File: config.mk
export PLATFORM = asap7
export DESIGN_NAME = div_ctrl
export DESIGN_NICKNAME = d
export VERILOG_FILES = /design/src/rtl/div_ctrl_pkg.sv /design/src/rtl/div_sign_fixup.sv /design/src/rtl/div_ctrl.sv
export SDC_FILE = /design/constraint.sdc
export NUM_CORES = 1
export LEC_CHECK = 0
export BUFFER_PORTS_ARGS = -buffer_cell BUFx2_ASAP7_75t_R
export CAP_MARGIN = 20
export CORE_ASPECT_RATIO = 0.5
export CORE_MARGIN = 1
export CORE_UTILIZATION = 35
export CORNER = TC
export CTS_BUF_LIST = BUFx4_ASAP7_75t_R
export CTS_CLUSTER_SIZE = 40
export DETAILED_ROUTE_END_ITERATION = 7
export SYNTH_ARGS = -nofsm -noshare
export SYNTH_HDL_FRONTEND = slang
export SYNTH_SLANG_ARGS = --single-unit
File: constraint.sdc
# times in ps, capacitances in fF
create_clock -name clk -period 595 [get_ports clk]
set_clock_uncertainty 15 [all_clocks]
set_input_delay 0 -clock clk [delete_from_list [all_inputs] [get_ports clk]]
set_output_delay 0 -clock clk [all_outputs]
set_load 1 [all_outputs]
File: src/rtl/div_ctrl_pkg.sv
// rtl/div_ctrl_pkg.sv - shared types and constants for the divide issue/fixup stage
package div_ctrl_pkg;

  localparam int DIV_WIDTH = 32;
  localparam logic [DIV_WIDTH-1:0] SIGNED_MIN = DIV_WIDTH'(1) << (DIV_WIDTH - 1);
  localparam logic [DIV_WIDTH-1:0] ALL_ONES   = '1;

  typedef enum logic [1:0] {
    OP_DIV  = 2'b00,
    OP_DIVU = 2'b01,
    OP_REM  = 2'b10,
    OP_REMU = 2'b11
  } div_op_t;

  typedef enum logic [2:0] {
    ST_IDLE  = 3'd0,
    ST_ISSUE = 3'd1,
    ST_WAIT  = 3'd2,
    ST_FIXUP = 3'd3,
    ST_DONE  = 3'd4
  } div_state_t;

  function automatic logic op_is_signed(input div_op_t op);
    return ~op[0];
  endfunction

  function automatic logic op_is_rem(input div_op_t op);
    return op[1];
  endfunction

endpackage

File: src/rtl/div_sign_fixup.sv
// rtl/div_sign_fixup.sv - applies sign correction to an unsigned {remainder, quotient}
// and selects the field the op asks for; shared by the divider and cache-hit paths.
module div_sign_fixup
  import div_ctrl_pkg::*;
#(
  parameter int DATA_WIDTH = 32
) (
  input  logic [2*DATA_WIDTH-1:0] raw,
  input  logic                    neg_dividend,
  input  logic                    neg_divisor,
  input  div_op_t                 op,
  output logic [DATA_WIDTH-1:0]   result
);

  logic [DATA_WIDTH-1:0] quot_raw;
  logic [DATA_WIDTH-1:0] rem_raw;
  logic [DATA_WIDTH-1:0] quot_fix;
  logic [DATA_WIDTH-1:0] rem_fix;

  assign quot_raw = raw[DATA_WIDTH-1:0];
  assign rem_raw  = raw[2*DATA_WIDTH-1:DATA_WIDTH];

  // Sign flags already fold in signedness, so unsigned ops never negate.
  assign quot_fix = (neg_dividend ^ neg_divisor) ? -quot_raw : quot_raw;
  assign rem_fix  = neg_dividend ? -rem_raw : rem_raw;

  assign result = op_is_rem(op) ? rem_fix : quot_fix;

endmodule

File: src/rtl/div_ctrl.sv
// rtl/div_ctrl.sv - RISC-V M divide issue/fixup stage in front of the iterative divider.
// Optional one-entry result cache enabled by DIV_RESULT_CACHE_EN.
module div_ctrl
  import div_ctrl_pkg::*;
#(
  parameter int DATA_WIDTH = 32,
  parameter int TAG_WIDTH  = 5
) (
  input  logic                    clk,
  input  logic                    reset,
  input  logic                    req_valid_i,
  output logic                    req_ready_o,
  input  logic [1:0]              op_i,
  input  logic [DATA_WIDTH-1:0]   rs1_i,
  input  logic [DATA_WIDTH-1:0]   rs2_i,
  input  logic [TAG_WIDTH-1:0]    tag_i,
  input  logic                    flush_i,
  output logic                    res_valid_o,
  input  logic                    res_ready_i,
  output logic [DATA_WIDTH-1:0]   res_data_o,
  output logic [TAG_WIDTH-1:0]    res_tag_o,
  output logic [DATA_WIDTH-1:0]   dividend_o,
  output logic [DATA_WIDTH-1:0]   divisor_o,
  output logic                    div_enable_o,
  input  logic                    division_finished_i,
  input  logic [2*DATA_WIDTH-1:0] div_result_i
);

  localparam logic [DATA_WIDTH-1:0] MIN_VAL = {1'b1, {(DATA_WIDTH-1){1'b0}}};
  localparam logic [DATA_WIDTH-1:0] ONES    = '1;

  div_state_t              state;
  div_op_t                 op_q;
  logic [TAG_WIDTH-1:0]    tag_q;
  logic [DATA_WIDTH-1:0]   mag_a_q, mag_b_q, res_q;
  logic                    neg_a_q, neg_b_q, drop_q;
  logic [2*DATA_WIDTH-1:0] raw_q;

  div_op_t               op_in;
  logic                  in_signed, in_neg_a, in_neg_b;
  logic [DATA_WIDTH-1:0] in_mag_a, in_mag_b, special_res;
  logic                  accept, div_zero, overflow;

  assign op_in     = div_op_t'(op_i);
  assign in_signed = op_is_signed(op_in);
  assign in_neg_a  = in_signed & rs1_i[DATA_WIDTH-1];
  assign in_neg_b  = in_signed & rs2_i[DATA_WIDTH-1];
  // Negating SIGNED_MIN wraps back to itself, which is its correct unsigned magnitude.
  assign in_mag_a  = in_neg_a ? -rs1_i : rs1_i;
  assign in_mag_b  = in_neg_b ? -rs2_i : rs2_i;
  assign accept    = req_valid_i && (state == ST_IDLE);
  assign div_zero  = (rs2_i == '0);
  assign overflow  = in_signed && (rs1_i == MIN_VAL) && (rs2_i == ONES);

  always_comb begin
    special_res = '0;
    if (div_zero)
      special_res = op_is_rem(op_in) ? rs1_i : ONES;
    else
      special_res = op_is_rem(op_in) ? '0 : MIN_VAL;
  end

  logic                    cache_hit;
  logic [2*DATA_WIDTH-1:0] cache_raw;

`ifdef DIV_RESULT_CACHE_EN
  logic                    c_valid, c_signed, p_signed;
  logic [DATA_WIDTH-1:0]   c_rs1, c_rs2, p_rs1, p_rs2;
  logic [2*DATA_WIDTH-1:0] c_raw;

  // Entry keeps the unsigned divider output; sign fixup is redone per request.
  always_ff @(posedge clk or posedge reset) begin
    if (reset) begin
      c_valid  <= 1'b0;
      c_signed <= 1'b0;
      c_rs1    <= '0;
      c_rs2    <= '0;
      c_raw    <= '0;
      p_signed <= 1'b0;
      p_rs1    <= '0;
      p_rs2    <= '0;
    end else begin
      if (accept) begin
        p_rs1    <= rs1_i;
        p_rs2    <= rs2_i;
        p_signed <= in_signed;
      end
      if (state == ST_FIXUP) begin
        c_valid  <= 1'b1;
        c_rs1    <= p_rs1;
        c_rs2    <= p_rs2;
        c_signed <= p_signed;
        c_raw    <= raw_q;
      end
    end
  end

  assign cache_hit = c_valid && (c_rs1 == rs1_i) && (c_rs2 == rs2_i) && (c_signed == in_signed);
  assign cache_raw = c_raw;
`else
  assign cache_hit = 1'b0;
  assign cache_raw = '0;
`endif

  logic [2*DATA_WIDTH-1:0] fix_raw;
  logic                    fix_neg_a, fix_neg_b;
  div_op_t                 fix_op;
  logic [DATA_WIDTH-1:0]   fix_result;

  // In IDLE the fixup unit serves the cache-hit path using the incoming request.
  assign fix_raw   = (state == ST_IDLE) ? cache_raw : raw_q;
  assign fix_neg_a = (state == ST_IDLE) ? in_neg_a  : neg_a_q;
  assign fix_neg_b = (state == ST_IDLE) ? in_neg_b  : neg_b_q;
  assign fix_op    = (state == ST_IDLE) ? op_in     : op_q;

  div_sign_fixup #(.DATA_WIDTH(DATA_WIDTH)) u_fixup (
    .raw          (fix_raw),
    .neg_dividend (fix_neg_a),
    .neg_divisor  (fix_neg_b),
    .op           (fix_op),
    .result       (fix_result)
  );

  always_ff @(posedge clk or posedge reset) begin
    if (reset) begin
      state   <= ST_IDLE;
      op_q    <= OP_DIV;
      tag_q   <= '0;
      mag_a_q <= '0;
      mag_b_q <= '0;
      res_q   <= '0;
      neg_a_q <= 1'b0;
      neg_b_q <= 1'b0;
      drop_q  <= 1'b0;
      raw_q   <= '0;
    end else begin
      case (state)
        ST_IDLE: begin
          if (accept) begin
            op_q    <= op_in;
            tag_q   <= tag_i;
            neg_a_q <= in_neg_a;
            neg_b_q <= in_neg_b;
            mag_a_q <= in_mag_a;
            mag_b_q <= in_mag_b;
            drop_q  <= 1'b0;
            if (div_zero || overflow) begin
              res_q <= special_res;
              state <= ST_DONE;
            end else if (cache_hit) begin
              res_q <= fix_result;
              state <= ST_DONE;
            end else begin
              state <= ST_ISSUE;
            end
          end
        end
        ST_ISSUE: begin
          if (flush_i) drop_q <= 1'b1;
          state <= ST_WAIT;
        end
        ST_WAIT: begin
          if (flush_i) drop_q <= 1'b1;
          if (division_finished_i) begin
            raw_q <= div_result_i;
            state <= ST_FIXUP;
          end
        end
        ST_FIXUP: begin
          res_q <= fix_result;
          state <= (drop_q || flush_i) ? ST_IDLE : ST_DONE;
        end
        ST_DONE: begin
          if (res_ready_i || flush_i) state <= ST_IDLE;
        end
        default: state <= ST_IDLE;
      endcase
    end
  end

  logic busy;
  assign busy         = (state == ST_ISSUE) || (state == ST_WAIT);
  assign req_ready_o  = (state == ST_IDLE);
  assign div_enable_o = (state == ST_ISSUE);
  assign dividend_o   = busy ? mag_a_q : '0;
  assign divisor_o    = busy ? mag_b_q : '0;
  assign res_valid_o  = (state == ST_DONE);
  assign res_data_o   = res_q;
  assign res_tag_o    = tag_q;

endmodule

# == Word-level counts from Yosys, hierarchy flattened ==
# Cells that the tools add are included.
# Widths: inputs -> output; s select.
# totals
ff_bits,173
input_bits,141
out_inout_bits,104
wordCells,72
# op_classes
add_sub_neg,4
n_eq_ne,11
n_mux,26
n_bitwise,4
reduce_logical,17
# ops
cell,count
$mux 32,12
$neg 32->32,4
$eq 32x32->1 const B,2
$mux 64,1
$pmux 32 s2,1
$logic_not 32->1,1
$mux 3,5
$pmux 3 s5,1
$reduce_and 3->1,3
$ne 2x1->1 const B,4
$eq 3x2->1 const B,2
$logic_or 1x1->1,4
$mux 1,4
$reduce_and 2->1,2
$reduce_bool 2->1,2
$eq 3x1->1 const B,1
$eq 3x3->1 const B,1
$logic_and 1x1->1,3
$logic_not 3->1,1
$and 1x1->1,2
$mux 2,1
$ne 2x2->1 const B,1
$pmux 1 s2,1
$reduce_or 2->1,1
other kinds (2),2

# == Longest topological paths before layout ==
# depth
word_depth,7
depth_mapped,12
ltp_nobuf,8

# == Hierarchy ==
# From an unflattened synthesis, not the netlist that was laid out.
# unflattened
hier_cells,1427
hier_area_um2,190.371
# modules_own_cells
module,n_inst,cells_each,area_each_um2,seq_area_each_um2
div_ctrl,1,1139,158.980,65.581
div_sign_fixup,1,288,31.391,0.000

# == Worst setup path before layout ==
# No wires, ideal clock.
# synth_timing
kind,register -> register
from,register state[1]
to,register res_q[25] (netlist: res_data_o[25])
setup_ps,28.5
arrival_time_ps,380.2
required_ps,551.5
path_slack_ps,171.3
path_stages_with_launch,13
path_buffers,4
period_less_slack_ps,423.7
cell_sequence,DFFASRHQNx1 BUFx2 NAND3x1 INVx2 OR2x2 BUFx2 AND3x1 BUFx2 BUFx2 AO21x1 XOR2x2 OA22x2 AOI22x1
# synth_between
elab_chain_len,6
elab_cells_between_ends,18
classes_between,2 x add/sub; 3 x eq/ne; 8 x mux; 1 x bitwise; 4 x reduce/logical
# synth_lines
item,line,source
start: declaration,div_ctrl.sv:32,div_state_t state;
start signal: assignment,div_ctrl.sv:171,state <= (drop_q || flush_i) ? ST_IDLE : ST_DONE;
$logic_not 3->1,n/a,
$mux 64 (tied with other cells),div_ctrl.sv:111,assign fix_raw = (state == ST_IDLE) ? cache_raw : raw_q;
$neg 32->32 (tied with other cells),div_sign_fixup.sv:24,assign quot_fix = (neg_dividend ^ neg_divisor) ? -quot_raw : quot_raw;
"$mux 32, on equally long branches","div_sign_fixup.sv:24, div_sign_fixup.sv:25",
$mux 32,div_sign_fixup.sv:27,assign result = op_is_rem(op) ? rem_fix : quot_fix;
$pmux 32 s2,div_ctrl.sv:137,case (state)
end signal: assignment,div_ctrl.sv:148,res_q <= special_res;
end signal: assignment,div_ctrl.sv:151,res_q <= fix_result;
end signal: assignment,div_ctrl.sv:170,res_q <= fix_result;
end: declaration,div_ctrl.sv:35,"logic [DATA_WIDTH-1:0] mag_a_q, mag_b_q, res_q;"
# Parallel ways exist; a longest one is shown, timed or not.
# A chain may end at the register's enable or synchronous reset.

# == Final worst setup path ==
# layout_timing
from,register state[2]
to,register res_q[28] (netlist: res_data_o[28])
# The elaborated chain is that of the path after synthesis.

==> flow_summary_export.csv <==
group,metric,value,unit
routing,num_vias,17332,
cells_and_area,post-route-util,50.4,%
sta,maxSlewHeadroom,13.9,%
power_and_ir_drop,powerDensity,11100,nW/um^2
sta,fin_tns_setup,0,ps
global_route,grt_pass1_vias,14502,
setup_path,worst_ep_arrival_time,519,ps
yosys,synth-seq-cells,172,
global_route,grt_overflow,0,
power_and_ir_drop,irDropWorstVdd,7.36,mV
sta,rsz0062_at_grt,"false",
yosys,synth_most_common_cell,"OA21x2",
routing,drtIter0Drc,386,
run,cap_violations,0,
floorplanning,fp.dieW,34.2,um
routing,wl_m2,2.04,mm
routing,totalWireLength,5.56,mm
sta,slew_viol_final,0,
yosys,ys_seq_area_share,36.0,%
routing,drc_errors,0,
setup_path,slowest_stage,"DFFASRHQNx1",
clock_tree,insertion_delay,84,ps
routing,dr_wl_m4,414,um
routing,dr_wl_m3,2.85,mm
clock_tree,clockRootBuffer,"BUFx4",
setup_path,worst_ep_required_time,644,ps
power_and_ir_drop,power_frac_comb,64.7,%
global_route,grt_max_degree,119,
setup_path,path_class,"reg2reg",
floorplanning,fp.coreArea,512,sq um
cells_and_area,final_nets,2521,
floorplanning,dieArea,618,sq um
global_route,grt_pass1_wl,7.81,mm
cells_and_area,multi_input_area,105,sq um
sta,worst_pin_slew,275,ps
place,dp_hpwl,3.78,mm
setup_path,end_kind,"register",
power_and_ir_drop,clockPowerShare,7.3,%
setup_path,critPathMaxFanout,61,
yosys,synth.cell_area,181,sq um
clock_tree,cts_post_setup_buffers_inserted,0,
floorplanning,pin_count,245,
clock_tree,cts.sinks,172,
routing,ant_nets,0,
setup_path,crit_chain,"NAND3x1 -> INVx3 -> NAND2x1 -> BUFx3 -> OR4x1 -> OA211x2 -> BUFx6f -> AOI211x1 -> BUFx2 -> AO221x1",
clock_tree,clock_tree.buffer_depth,2,
clock_tree,clk_pin_slew,33,ps
routing,post_drt_wl_per_cell,2.19,um
routing,first_pass_iters,4,
yosys,ys_top_cells_by_area,"DFFASRHQNx1 (36%), OA21x2 (11%), NAND2x1 (8.5%)",
floorplanning,start_util,35.4,%
yosys,avgSynthCellArea,0.135,sq um
yosys,yosysTopAreaCellShare,36.0,%
setup_path,crit_path_start_kind,"register",
routing,viasPerCell,6.82,
sta,max_freq,2130,MHz
sta,period_share,78.9,%
min_path,hp-class,"in2reg",
global_route,grt_use_total,10.0,%
cells_and_area,syn2layout_area_growth,42.5,%
sta,report.final.hold_viol_count,0,
yosys,synth_warnings,1,
place,place.gp.congestion,0.594,
sta,setup_viol,0,
setup_path,cpPeakStageDelay,92,ps
place,port_buffers,244,
yosys,ys_types,37,
power_and_ir_drop,switching_share,42.0,%
cells_and_area,antenna_cells,0,
yosys,yosysTopAreaCell,"DFFASRHQNx1",
status,status,"complete, no violations",
clock_tree,cts_tree,"done",
yosys,synthFlopType,"DFFASRHQNx1",
clock_tree,cts_max_level,4,
cells_and_area,nFillCells,2714,
floorplanning,die_y,18.1,um
power_and_ir_drop,p_leak,188,nW
power_and_ir_drop,pwr-share-seq,28.0,%
yosys,synth_commonest_cells,"OA21x2 (188), NAND2x1 (176), DFFASRHQNx1 (172)",
cells_and_area,drive_gt1_share,56.0,%
floorplanning,num_rows,59,
power_and_ir_drop,internal_power,1.66,mW
clock_tree,cts_buffers,17,
sta,period_needed,469,ps
cells_and_area,seqCellArea,65.2,sq um
yosys,async_flop_share,100,%
power_and_ir_drop,switching_power,1.20,mW
yosys,syn_inst,1346,
power groups by stage:
stage	Clock (mW)	Sequential, mW	Combinational [mW]
after floorplan	0	0.764	1.32
after global placement	0	0.810	1.63
after detailed placement	0	0.809	1.63
after CTS	0.210	0.798	1.79
after global routing	0.219	0.810	1.93
final	0.208	0.800	1.85
what timing repair did:
action                    in CTS  in global routing
hold endpoints to repair     225                137
hold buffers                 376                296
gates resized for setup        0                  0
layer usage:
layer	vias to the layer above	part of all wire (%)	track usage, %
M2	9513	37	23.3
M5	0	4.5	2.99
M6	0	0	0
M3	1040	51	20.5
M1	6512	-	-
M7	-	0	0
M4	267	7.5	2.24
kinds of logic (layout without fill, tap and decap cells):
family                    count (synthesis)  in the layout  share of synthesized area (%)
DFF                                     172            172                           36.0
xor gates and xnor gates                101            101                           8.94
other                                     1            172                         0.0241
buffers and inverters                   178           1054                           5.97
and+or+nand+nor                         494            494                           24.7
AOI/OAI and AO/OA                       400            400                           24.4
critical path: cells and delay by family, from the launching register on:
kind,cells,cell delay (ps)
simple gates,3,88
compound gates,3,89
buf+inv,4,124
flops,1,92
final cells by class:
type	count	area share, %
clock buffers	17	0.672
clock inverters	15	0.649
inverters	88	1.52
multi-input cells	995	40.7
flip-flops and latches	172	25.3
well taps	148	1.67
tie cells	172	2.91
repair buffers	934	26.6
through the flow:
stage	std cells	power (mW)	hold slack (ps)	area, sq um	worst slack, ps
after floorplan	1517	2.08	-8.49	189	111
after global placement	1837	2.44	12.2	206	151
after detailed placement	1837	2.44	12.3	206	140
after CTS	2245	2.79	-47.5	237	136
after global routing	2541	2.96	0.421	258	113
final	2541	2.86	2.81	258	126
sequential cells by signal (all words and copies together), names as in the netlist, 3 cells and up:
signal and flops:
raw_q 64, mag_a_q 32, mag_b_q 32, res_data_o 32
res_tag_o 5, state 3
final timing paths:
kind | from | end | slack [ps] | depth (start not counted)
min | rs1_i[2] | res_data_o[2]$_DFFE_PP0P_ | 3 | 8
min reg2reg | res_data_o[26]$_DFFE_PP0P_ | res_data_o[26]$_DFFE_PP0P_ | 41 | 1
min in group asynchronous | reset | res_tag_o[4]$_DFFE_PP0P_ | 13 | 7
max in group asynchronous | reset | raw_q[51]$_DFFE_PP0P_ | 457 | 7
max reg2reg | state[2]$_DFFE_PP0P_ | res_data_o[28]$_DFFE_PP0P_ | 126 | 10
max | state[2]$_DFFE_PP0P_ | res_data_o[28]$_DFFE_PP0P_ | 126 | 10
layout by cell type, fill, tap and decap left out, drive strengths merged, types with 35 or more instances in the layout:
cell       Yosys  layout
TIEHI          1     172
OA21         188     188
XNOR2         61      61
DFFASRHQN    172     172
AO21          83      83
OR3           43      43
NOR2         109     109
NAND2        176     176
XOR2          40      40
AND3          37      37
BUF           90     951
INV           88     102
AND2          35      35
Power figures use the tool's default switching activity.
